<file path="src/rtl/mem_wb_stage_pkg.sv">
// Shared constants and state encoding for the memory/write-back stage.
package mem_wb_stage_pkg;

    localparam int DATA_W          = 32;
    localparam int REG_W           = 5;
    localparam int CNT_W           = 8;
    localparam int MEM_TIMEOUT_DEF = 16;
    localparam int RA_REG_DEF      = 31;

    typedef enum logic {
        MEM_IDLE = 1'b0,
        MEM_WAIT = 1'b1
    } memState_e;

endpackage

</file>
<file path="src/rtl/mem_wb_stage_branch_resolve.sv">
// Combinational branch/jump resolution: taken decision and redirect target.
module mem_wb_stage_branch_resolve
    import mem_wb_stage_pkg::*;
(
    input  logic              zero,
    input  logic              jump,
    input  logic              branchEq,
    input  logic              branchNe,
    input  logic [DATA_W-1:0] jumpAddress,
    input  logic [DATA_W-1:0] branchAddress,
    output logic              take,
    output logic [DATA_W-1:0] target
);

    logic taken;

    assign taken  = (branchEq & zero) | (branchNe & ~zero);
    assign take   = jump | taken;
    // Jump wins over a simultaneously taken branch.
    assign target = jump ? jumpAddress : branchAddress;

endmodule

</file>
<file path="src/rtl/mem_wb_stage.sv">
// Memory/write-back stage: branch redirect, data-memory handshake with timeout,
// and the registered write-back bundle for the register file.
module mem_wb_stage
    import mem_wb_stage_pkg::*;
#(
    parameter int MEM_TIMEOUT = MEM_TIMEOUT_DEF,
    parameter int RA_REG      = RA_REG_DEF
) (
    input  logic              clk,
    input  logic              reset,
    input  logic              in_Zero,
    input  logic [DATA_W-1:0] in_ALUResult,
    input  logic [DATA_W-1:0] in_ReadData2,
    input  logic [DATA_W-1:0] in_JumpAddress,
    input  logic [DATA_W-1:0] in_BranchAddress,
    input  logic [DATA_W-1:0] in_PC_4,
    input  logic              in_CtrlJump,
    input  logic              in_CtrlMemRead,
    input  logic              in_CtrlMemWrite,
    input  logic              in_CtrlALUOrMem,
    input  logic              in_CtrlBranchEquals,
    input  logic              in_CtrlBranchNotEquals,
    input  logic              in_CtrlRegisterOrPC,
    input  logic              in_CtrlALUMemOrPC,
    input  logic              in_CtrlRegWrite,
    input  logic [REG_W-1:0]  in_WriteReg,
    output logic              mem_req,
    output logic              mem_we,
    output logic [DATA_W-1:0] mem_addr,
    output logic [DATA_W-1:0] mem_wdata,
    input  logic [DATA_W-1:0] mem_rdata,
    input  logic              mem_ready,
    output logic              out_Stall,
    output logic              out_PCRedirect,
    output logic [DATA_W-1:0] out_PCTarget,
    output logic              out_Flush,
    output logic [DATA_W-1:0] out_WriteData,
    output logic [REG_W-1:0]  out_WriteReg,
    output logic              out_RegWrite,
    output logic              out_MemError
);

    localparam logic [REG_W-1:0] RaReg     = REG_W'(RA_REG);
    localparam logic [CNT_W-1:0] TimeoutTc = CNT_W'(MEM_TIMEOUT - 1);

    memState_e        state, nextState;
    logic [CNT_W-1:0] waitCnt;
    logic             memOp, aligned, illegalRw, timeoutHit, errorThisOp;
    logic             branchTake;

    assign memOp       = in_CtrlMemRead | in_CtrlMemWrite;
    assign aligned     = (in_ALUResult[1:0] == 2'b00);
    assign illegalRw   = in_CtrlMemRead & in_CtrlMemWrite;
    assign timeoutHit  = (state == MEM_WAIT) && (waitCnt == TimeoutTc);
    assign errorThisOp = (memOp & (~aligned | illegalRw)) | timeoutHit;

    assign mem_we    = in_CtrlMemWrite;
    assign mem_addr  = in_ALUResult;
    assign mem_wdata = in_ReadData2;

    mem_wb_stage_branch_resolve uBranch (
        .zero          (in_Zero),
        .jump          (in_CtrlJump),
        .branchEq      (in_CtrlBranchEquals),
        .branchNe      (in_CtrlBranchNotEquals),
        .jumpAddress   (in_JumpAddress),
        .branchAddress (in_BranchAddress),
        .take          (branchTake),
        .target        (out_PCTarget)
    );

    always_ff @(posedge clk) begin
        if (reset) begin
            state   <= MEM_IDLE;
            waitCnt <= '0;
        end else begin
            state <= nextState;
            if (state == MEM_IDLE) waitCnt <= '0;
            else                   waitCnt <= waitCnt + 1'b1;
        end
    end

    always_comb begin
        nextState = state;
        case (state)
            MEM_IDLE: if (mem_req && !mem_ready)     nextState = MEM_WAIT;
            MEM_WAIT: if (mem_ready || timeoutHit)   nextState = MEM_IDLE;
            default:                                 nextState = MEM_IDLE;
        endcase
    end

    // Upstream holds the op stable while stalled, so WAIT keeps the request up
    // until either completion or the timeout cycle, where it is dropped.
    always_comb begin
        mem_req = 1'b0;
        case (state)
            MEM_IDLE: mem_req = memOp & aligned;
            MEM_WAIT: mem_req = ~timeoutHit;
            default:  mem_req = 1'b0;
        endcase
        if (reset) mem_req = 1'b0;
        out_Stall      = mem_req & ~mem_ready;
        out_PCRedirect = branchTake & ~out_Stall & ~reset;
        out_Flush      = out_PCRedirect;
    end

    always_ff @(posedge clk) begin
        if (reset) begin
            out_WriteData <= '0;
            out_WriteReg  <= '0;
            out_RegWrite  <= 1'b0;
            out_MemError  <= 1'b0;
        end else if (out_Stall) begin
            out_RegWrite <= 1'b0;
        end else begin
            out_MemError  <= out_MemError | errorThisOp;
            out_WriteData <= in_CtrlALUMemOrPC ? in_PC_4 :
                             (in_CtrlALUOrMem ? mem_rdata : in_ALUResult);
            out_WriteReg  <= in_CtrlRegisterOrPC ? RaReg : in_WriteReg;
            out_RegWrite  <= in_CtrlRegWrite & ~errorThisOp;
        end
    end

endmodule

</file>
<file path="config.mk">
export PLATFORM = ihp-sg13g2
export DESIGN_NAME = mem_wb_stage
export DESIGN_NICKNAME = d
export VERILOG_FILES = /design/src/rtl/mem_wb_stage_pkg.sv /design/src/rtl/mem_wb_stage_branch_resolve.sv /design/src/rtl/mem_wb_stage.sv
export SDC_FILE = /design/constraint.sdc
export NUM_CORES = 1
export LEC_CHECK = 0
export ABC_AREA = 1
export BUFFER_PORTS_ARGS = -buffer_cell sg13g2_buf_4
export CAP_MARGIN = 20
export CORE_UTILIZATION = 38
export DETAILED_ROUTE_END_ITERATION = 16
export PLACE_DENSITY = 0.79
export SETUP_SLACK_MARGIN = 0.02
export SKIP_CTS_REPAIR_TIMING = 1
export SYNTH_ARGS = -nofsm -noshare
export SYNTH_HDL_FRONTEND = slang
export SYNTH_SLANG_ARGS = --single-unit
</file>
<file path="constraint.sdc">
create_clock -name clk -period 1.1 [get_ports clk]
set_input_delay 0.22 -clock clk [delete_from_list [all_inputs] [get_ports clk]]
set_output_delay 0.22 -clock clk [all_outputs]
set_load 0.05 [all_outputs]
</file>
==> results of run 1 <==
==> cell usage after synthesis (6+ instances only) <==
| cell type | n | area share, % |
|---|---|---|
| nand2_1 | 112 | 12 |
| buf_1 | 86 | 9.2 |
| nor2_1 | 84 | 9.0 |
| o21ai_1 | 64 | 8.6 |
| dfrbpq_1 | 48 | 35 |
| inv_1 | 42 | 3.4 |
| nand2b_1 | 35 | 4.7 |
| mux2_1 | 32 | 8.6 |
| nor3_1 | 7 | 0.94 |
| nor2_2 | 6 | 0.96 |
==> registers in the layout (all words and copies together), names as in the netlist <==
name / cells
out_MemError: 1
out_WriteData: 32
state: 1
out_WriteReg: 5
out_RegWrite: 1
waitCnt: 8
==> cell type report <==
cell class	count	area, µm²	area share (%)
Multi-Input combinational cell	359	3302	28.75
Sequential cell	48	2359	20.53
Inverter	44	263.1	2.290
Clock buffer	15	174.2	1.516
Tie cell	48	348.4	3.033
Timing Repair Buffer	365	5040	43.88
==> per-layer routing <==
layer	share of wire [%]	wire, µm
Metal5	0	0
Metal4	1.3	294
Metal3	42	9395
Metal2	57	12790
==> final timing paths <==
path	slack [ns]	from	to	depth (start not counted)
max	-0.24	waitCnt[2]	out_Flush	8
min	0.14	in_CtrlRegWrite	out_RegWrite	3
max reg2reg	-0.08	waitCnt[2]	out_WriteData[27]	12
min reg2reg	0.31	out_WriteReg[4]	out_WriteReg[4]	2
==> worst reg2reg max path, stage delays in order, from the launching register on <==
cell	delay, ns
dfrbpq_2	0.22
inv_8	0.03
nor3_2	0.11
nand2_2	0.08
nand3_1	0.04
buf_2	0.10
buf_1	0.09
buf_8	0.09
buf_4	0.09
buf_4	0.10
nand2_1	0.05
nand2_1	0.04
nor2_1	0.03
==> report_power, final <==
| group | total (mW) | internal (mW) | switching [mW] |
|---|---|---|---|
| Sequential | 2.52 | 2.48 | 0.0452 |
| Combinational | 1.68 | 0.811 | 0.867 |
| Clock | 0.755 | 0.362 | 0.392 |
| Total | 4.95 | 3.65 | 1.30 |
==> metrics by stage <==
| step | setup slack (ns) | utilization, % |
|---|---|---|
| floorplan | -0.2434 | - |
| global placement | -0.05419 | 65.02 |
| detailed placement | -0.2055 | 65.07 |
| CTS | -0.2910 | 66.09 |
| global route | -0.3616 | 67.22 |
| finish | -0.2372 | 67.22 |
==> cells by family (layout without fill, tap and decap cells) <==
logic type | Yosys count | count (layout) | share of synthesized area [%]
mux | 32 | 32 | 8.558
other cells | 1 | 48 | 0.1070
flops | 48 | 48 | 34.66
simple gates | 261 | 261 | 30.09
buf+inv | 141 | 424 | 17.76
compound gates | 66 | 66 | 8.826
==> impl_metrics.env, run 1 <==
export IMPL_status="finished, violations left"
export IMPL_violations="setup timing"
export IMPL_die_w_um=168.6
export IMPL_routabilityCongestion=0.6230
export IMPL_metal4_usage_pct=0.06401
export IMPL_overflow=0
export IMPL_htree_num_levels=3
export IMPL_grt_pass1_wl_um=32940
export IMPL_numCtsBuffers=9
export IMPL_clkLatencyLatePin_ns=0.23
export IMPL_grt_pass1_vias=4465
export IMPL_power_total_mw=4.953
export IMPL_ir_drop_v=0.01092
export IMPL_clockBufferDepth=2
export IMPL_path_buf_inv=3
export IMPL_path_common_cell="nand2_2"
export IMPL_layout_common_cells="buf_4 (298), nand2_1 (110), nor2_1 (82)"
export IMPL_holdCritPathClass="in -> reg"
export IMPL_nets=1085
export IMPL_io_pin_count=350
export IMPL_report_final_slew_viol_count=0
export IMPL_grt_total_usage_pct=10.55
export IMPL_cap_viol_max_count=0
export IMPL_leakage_nw=458.3
export IMPL_startpoint_type="flop"
export IMPL_num_rows=34
export IMPL_wl_per_cell_um=25.58
export IMPL_stdcell_count=879
export IMPL_dr_total_vias=4141
export IMPL_tightestPinTransition_ns=0.1713
export IMPL_drt_iter0_drc=153
export IMPL_ys_seq_area_share_pct=34.66
export IMPL_drc=0
export IMPL_routed_wl_um=22480
export IMPL_finalHoldViolCount=0
export IMPL_die_area_um2=28430
export IMPL_top_usage_layer="Metal2"
export IMPL_fin_hold_ws_ns=0.1433
export IMPL_syn_avg_cell_area_um2=12.36
export IMPL_relSlewSlack_pct=93.17
export IMPL_critPathTopFamily="simple AND/OR/NAND/NOR gates"
export IMPL_fill_cells=891
export IMPL_grt_max_degree=9
export IMPL_clock_sinks=48
export IMPL_drive_above_1_share_pct=43.23
export IMPL_setup_viol=11
export IMPL_drv_fanout=0
export IMPL_finalCritPeriodShare_pct=121.6
export IMPL_metal2_usage_pct=27.60
export IMPL_end_kind="output port"
export IMPL_required_ns=0.88
export IMPL_io_buffers=285
export IMPL_netlist_cell_type_count=24
export IMPL_dpl_instance_area_um2=11120
export IMPL_cpPeakStageDelay_ns=0.22
export IMPL_globalRoutemetal3Util_pct=15.87
export IMPL_clkSlewWorstSetupHoldPaths_ns=0.05
export IMPL_period_needed_ns=1.337
export IMPL_crit_type="reg -> out"
export IMPL_fmax_mhz=747.8
export IMPL_cts_root_buf="buf_4"
export IMPL_diodes=0
export IMPL_grt_setup_unrepaired="yes"
export IMPL_ys_ff_latch=48
export IMPL_core_area_um2=17090
export IMPL_cp_arrival_ns=1.12
export IMPL_tns_ns=-1.215
export IMPL_slowest_stage="dfrbpq_2"
export IMPL_final_common_cell="buf_4"
export IMPL_fin_area_um2=11490
export IMPL_placedCellCount=851
export IMPL_fin_skew_ns=0.008238
export IMPL_fin_ws_ns=-0.2372
export IMPL_path_cells="inv_8 > nor3_2 > nand2_2 > nand3_1 > buf_2 > nand2_2 > a21oi_2 > buf_8"
export IMPL_initial_core_util_pct=39.70
export IMPL_post_dp_hpwl_um=20210
export IMPL_synth_top_flop_cell="dfrbpq_1"
export IMPL_mappedNetlistArea_um2=6784
export IMPL_tap_cell_count=0
export IMPL_power_density_nw_per_um2=431.2
export IMPL_ant_nets=0
export IMPL_antenna_found_initial=0
export IMPL_areaGrowthSynthToFinish_pct=69.32
export IMPL_syn_inst=549
export IMPL_cp_max_fo=4
export IMPL_synth_warnings=1
export IMPL_tritoncts="built"
export IMPL_dr_pass1_iters=4
export IMPL_dieHeight_um=168.6
export IMPL_vias_per_cell=4.711
Note: power is estimated with default switching activity, not from simulation.
==> inputs of run 2 (changes only) <==
--- a/config.mk
+++ b/config.mk
@@ -6,7 +6,7 @@
 export NUM_CORES = 1
 export LEC_CHECK = 0
 export ABC_AREA = 1
-export BUFFER_PORTS_ARGS = -buffer_cell sg13g2_buf_4
+export BUFFER_PORTS_ARGS = -buffer_cell sg13g2_buf_2
 export CAP_MARGIN = 20
 export CORE_UTILIZATION = 38
 export DETAILED_ROUTE_END_ITERATION = 16
==> run 2 against run 1 <==
Global-route usage down 0.92 points. Clock-buffer cell count unchanged. Utilization down 8.3 points. The flow still finishes with violations (setup timing). Critical endpoint unchanged. Wire length down 7.4%. Hold slack better by 0.0050 ns. Critical path depth unchanged. Flip-flop and latch count unchanged.
==> impl_metrics.env, run 2 (same netlist as run 1, synthesis figures left out) <==
export IMPL_top_regs="out_WriteData (32), waitCnt (8), out_WriteReg (5)"
export IMPL_cp_max_fo=5
export IMPL_core_area_um2=17090
export IMPL_fin_skew_ns=0.01006
export IMPL_final_common_cell="buf_2"
export IMPL_dp_slack_ns=-0.1089
export IMPL_overflow=0
export IMPL_dr_pass1_iters=4
export IMPL_drt_iter0_drc=124
export IMPL_io_pin_count=350
export IMPL_setup_viol=23
export IMPL_holdCritPathClass="in -> reg"
export IMPL_tap_cell_count=0
export IMPL_drv_fanout=0
export IMPL_vias_per_cell=4.660
export IMPL_dieHeight_um=168.6
export IMPL_numCtsBuffers=9
export IMPL_status="finished, violations left"
export IMPL_fin_util_pct=58.88
export IMPL_wl_per_cell_um=23.65
export IMPL_end_kind="output port"
export IMPL_report_final_slew_viol_count=0
export IMPL_cts_root_buf="buf_4"
export IMPL_grt_total_usage_pct=9.627
export IMPL_slowest_stage="dfrbpq_2"
export IMPL_cpPeakStageDelay_ns=0.22
export IMPL_required_ns=0.88
export IMPL_antenna_found_initial=0
export IMPL_fill_cells=1007
export IMPL_clockBufferDepth=2
export IMPL_routabilityCongestion=0.6300
export IMPL_ir_drop_v=0.01176
export IMPL_finalHoldViolCount=0
export IMPL_io_buffers=285
export IMPL_r2r_cells=11
export IMPL_grt_pass1_vias=4432
export IMPL_post_dp_hpwl_um=18400
export IMPL_startpoint_type="flop"
export IMPL_htree_num_levels=3
export IMPL_ant_nets=0
export IMPL_fin_ws_ns=-0.2142
export IMPL_fmax_mhz=760.9
export IMPL_power_total_mw=4.714
export IMPL_tightestPinTransition_ns=0.1872
export IMPL_regMostFlops="out_WriteData"
export IMPL_layout_common_cells="buf_2 (289), nand2_1 (112), nor2_1 (81)"
export IMPL_leakage_nw=502.0
export IMPL_finalCritPeriodShare_pct=119.5
export IMPL_clock_sinks=48
export IMPL_grt_setup_unrepaired="yes"
export IMPL_areaGrowthSynthToFinish_pct=48.30
export IMPL_die_area_um2=28430
export IMPL_worstHoldPathCells=3
export IMPL_initial_core_util_pct=39.70
export IMPL_tritoncts="built"
export IMPL_power_density_nw_per_um2=468.5
export IMPL_nets=1086
export IMPL_num_rows=34
export IMPL_dr_total_vias=4101
export IMPL_clkLatencyLatePin_ns=0.23
export IMPL_diodes=0
export IMPL_routed_wl_um=20810
export IMPL_crit_type="reg -> out"
export IMPL_clkSlewWorstSetupHoldPaths_ns=0.05
export IMPL_grt_pass1_wl_um=30480
export IMPL_die_w_um=168.6
export IMPL_drc=0
export IMPL_path_cells="inv_8 > nor3_2 > nand2_2 > nand3_1 > buf_8 > nand2_2 > a21oi_2 > buf_8"
export IMPL_largest_reg_flops=32
export IMPL_violations="setup timing"
export IMPL_cap_viol_max_count=0
export IMPL_grt_max_degree=9
export IMPL_period_needed_ns=1.314
export IMPL_cp_arrival_ns=1.09
export IMPL_relSlewSlack_pct=92.53
export IMPL_drive_above_1_share_pct=43.64
[run 2: cell count changes in the layout (fill, tap and decap cells not counted), sizes merged]
cell / before / now
buf: 380 / 381
[run 2: cell type report]
type / instances / area [µm²] / area share (%)
repair buffers: 366 / 3618 / 35.96
inverters: 44 / 263.1 / 2.615
flip-flops and latches: 48 / 2359 / 23.44
multi-input cells: 359 / 3299 / 32.79
clock buffers: 15 / 174.2 / 1.731
tie cells: 48 / 348.4 / 3.463
[run 2: per-layer routing]
| layer | global-route usage (%) | vias to the layer above | wire (µm) |
|---|---|---|---|
| Metal1 | - | 2295 | - |
| Metal2 | 23.25 | 1775 | 11370 |
| Metal3 | 15.96 | 31 | 9251 |
| Metal4 | 0.06401 | 0 | 191 |
| Metal5 | 0 | - | 0 |
[run 2: per-stage QoR]
stage                     hold WS (ns)  instances  instance area, µm²  TNS (ns)
after detailed placement        0.2898        861                9705    -1.864
final                           0.1483        880               10060    -1.069
after global placement          0.2865        861                9705    -1.294
after floorplan                 0.2469        596                7232   -0.3271
after CTS                       0.1298        876                9879   -0.8670
after global routing            0.1192        880               10060    -4.365
[run 2: critical path: cells and delay by family (launching register included)]
| family | cells | cell delay (ns) |
|---|---|---|
| simple gates | 4 | 0.29 |
| flops | 1 | 0.22 |
| buf+inv | 3 | 0.24 |
| compound gates | 1 | 0.11 |
[run 2: worst paths after layout]
kind                                 startpoint                to  slack (ns)
worst max-delay path                 waitCnt[2]         out_Flush       -0.21
worst min-delay path            in_CtrlRegWrite      out_RegWrite        0.15
worst max register to register            state  out_WriteData[8]       -0.04
worst min register to register     out_MemError      out_MemError        0.30
[run 2: power by group]
part	switching, mW	total (mW)	internal [mW]
sequential	0.0368	2.51	2.47
combinational	0.855	1.44	0.583
clock	0.401	0.763	0.363
total	1.29	4.71	3.42
==> inputs of run 3 (changes only) <==
--- a/config.mk
+++ b/config.mk
@@ -8,9 +8,10 @@
 export ABC_AREA = 1
 export BUFFER_PORTS_ARGS = -buffer_cell sg13g2_buf_2
 export CAP_MARGIN = 20
-export CORE_UTILIZATION = 38
+export CORE_UTILIZATION = 42
 export DETAILED_ROUTE_END_ITERATION = 16
-export PLACE_DENSITY = 0.79
+export PLACE_DENSITY = 0.83
+export RECOVER_POWER = 100
 export SETUP_SLACK_MARGIN = 0.02
 export SKIP_CTS_REPAIR_TIMING = 1
 export SYNTH_ARGS = -nofsm -noshare
==> constraint.sdc (replaced) <==
create_clock -name clk -period 1.3 [get_ports clk]
set_input_delay 0.26 -clock clk [delete_from_list [all_inputs] [get_ports clk]]
set_output_delay 0.26 -clock clk [all_outputs]
set_load 0.05 [all_outputs]
==> run 3 against run 2 <==
The run still ends with setup timing unresolved. Cell area shrank 5.0%. Cell count shrank 1.8%. Critical path type unchanged. Sequential share of layout area grew 1.3 points. Register-to-register slack gained 0.18 ns. Critical path depth is the same. First-iteration DRC count grew 56%. Flip-flop and latch count is the same. Sequential power shrank 15%. Largest cell class is now multi-input gates.
==> impl_metrics.env, run 3 (same netlist as run 1, synthesis figures left out) <==
export IMPL_end_kind="output port"
export IMPL_required_ns=1.04
export IMPL_wl_per_cell_um=24.27
export IMPL_fin_skew_ns=0.006194
export IMPL_wl_metal2_um=11340
export IMPL_cpPeakStageDelay_ns=0.22
export IMPL_core_area_um2=15810
export IMPL_grt_setup_unrepaired="yes"
export IMPL_overflow=0
export IMPL_cp_max_fo=3
export IMPL_ir_drop_v=0.01841
export IMPL_layout_common_cells="buf_2 (261), nand2_1 (112), nor2_1 (84)"
export IMPL_finalHoldViolCount=0
export IMPL_nets=1070
export IMPL_drt_iter0_drc=194
export IMPL_drc=0
export IMPL_dr_pass1_iters=4
export IMPL_grt_pass1_vias=4232
export IMPL_leakage_nw=436.0
export IMPL_areaGrowthSynthToFinish_pct=40.92
export IMPL_top_regs="out_WriteData (32), waitCnt (8), out_WriteReg (5)"
export IMPL_final_common_cell="buf_2"
export IMPL_stdcell_count=864
export IMPL_routed_wl_um=20970
export IMPL_slowest_stage="dfrbpq_2"
export IMPL_critPathTopFamily="simple AND/OR/NAND/NOR gates"
export IMPL_status="finished, violations left"
export IMPL_io_pin_count=350
export IMPL_dpl_instance_area_um2=9275
export IMPL_clkLatencyLatePin_ns=0.23
export IMPL_tritoncts="built"
export IMPL_dieHeight_um=162.1
export IMPL_period_needed_ns=1.388
export IMPL_power_density_nw_per_um2=409.8
export IMPL_largest_reg_flops=32
export IMPL_holdCritPathClass="in -> reg"
export IMPL_grt_total_usage_pct=10.46
export IMPL_regMostFlops="out_WriteData"
export IMPL_finalCritPeriodShare_pct=106.8
export IMPL_cp_arrival_ns=1.13
export IMPL_io_buffers=285
export IMPL_dr_total_vias=4186
export IMPL_tns_ns=-0.2522
export IMPL_dr_wl_metal4_um=865
export IMPL_path_buf_inv=3
export IMPL_relSlewSlack_pct=90.05
export IMPL_die_area_um2=26270
export IMPL_setup_viol=3
export IMPL_htree_num_levels=3
export IMPL_drv_fanout=0
export IMPL_initial_core_util_pct=42.92
export IMPL_clock_sinks=48
export IMPL_fin_ws_ns=-0.08847
export IMPL_clockBufferDepth=2
export IMPL_power_total_mw=3.917
export IMPL_violations="setup timing"
export IMPL_startpoint_type="flop"
export IMPL_tap_cell_count=0
export IMPL_cts_root_buf="buf_4"
export IMPL_numCtsBuffers=9
export IMPL_fmax_mhz=720.2
export IMPL_tightestPinTransition_ns=0.2496
export IMPL_grt_max_degree=9
export IMPL_cap_viol_max_count=0
export IMPL_wl_metal3_um=8764
export IMPL_fin_hold_ws_ns=0.1790
export IMPL_crit_type="reg -> out"
export IMPL_drive_above_1_share_pct=35.30
export IMPL_vias_per_cell=4.845
export IMPL_placedCellCount=842
export IMPL_num_rows=33
export IMPL_path_cells="inv_8 > nor3_2 > nand2_2 > nand3_1 > buf_8 > nand2_2 > a21oi_2 > buf_8"
export IMPL_routabilityCongestion=0.6669
export IMPL_diodes=0
export IMPL_antenna_found_initial=0
export IMPL_fin_area_um2=9560
export IMPL_report_final_slew_viol_count=0
export IMPL_grt_pass1_wl_um=30300
export IMPL_clkSlewWorstSetupHoldPaths_ns=0.05
export IMPL_ant_nets=0
export IMPL_die_w_um=162.1
export IMPL_post_dp_hpwl_um=18350
[run 3: cell count changes in the layout (fill, tap and decap cells not counted), sizes merged]
cell | before | now
buf | 381 | 365
[run 3: stage by stage]
stage	utilization (%)	setup WS, ns
after CTS	59.78	-0.1816
after detailed placement	58.68	-0.02514
after floorplan	-	-0.08343
after global placement	58.68	0.02564
final	60.48	-0.08847
after global routing	60.48	-0.1812
[run 3: final timing paths]
check / startpoint / end / slack [ns] / depth (start not counted)
min: in_CtrlRegWrite / out_RegWrite / 0.18 / 3
max: waitCnt[2] / out_Flush / -0.09 / 8
max reg2reg: waitCnt[2] / out_WriteData[23] / 0.14 / 11
min reg2reg: out_WriteData[31] / out_WriteData[31] / 0.31 / 2
[run 3: metal layers]
metal	share of wire, %	vias up	GRT usage [%]
Metal1	-	2256	-
Metal2	54	1800	27.16
Metal3	42	130	15.41
Metal4	4.1	0	0.7074
Metal5	0	-	0
[run 3: area by class of cell]
class                           instances  area (µm²)
Timing Repair Buffer                  350        3186
Clock buffer                           15       174.2
Fill cell                             967        6247
Multi-Input combinational cell        359        3230
Tie cell                               48       348.4
Sequential cell                        48        2362
Inverter                               44       259.5
[run 3: power breakdown]
| part | total (mW) | internal (mW) | switching [mW] |
|---|---|---|---|
| registers | 2.13 | 2.09 | 0.0336 |
| clock network | 0.638 | 0.307 | 0.331 |
| logic | 1.15 | 0.432 | 0.719 |
| total | 3.92 | 2.83 | 1.08 |
[run 3: tightest hold or removal path, cell delays in order]
cell	delay, ns
buf_2	0.06
inv_1	0.03
nor3_1	0.03
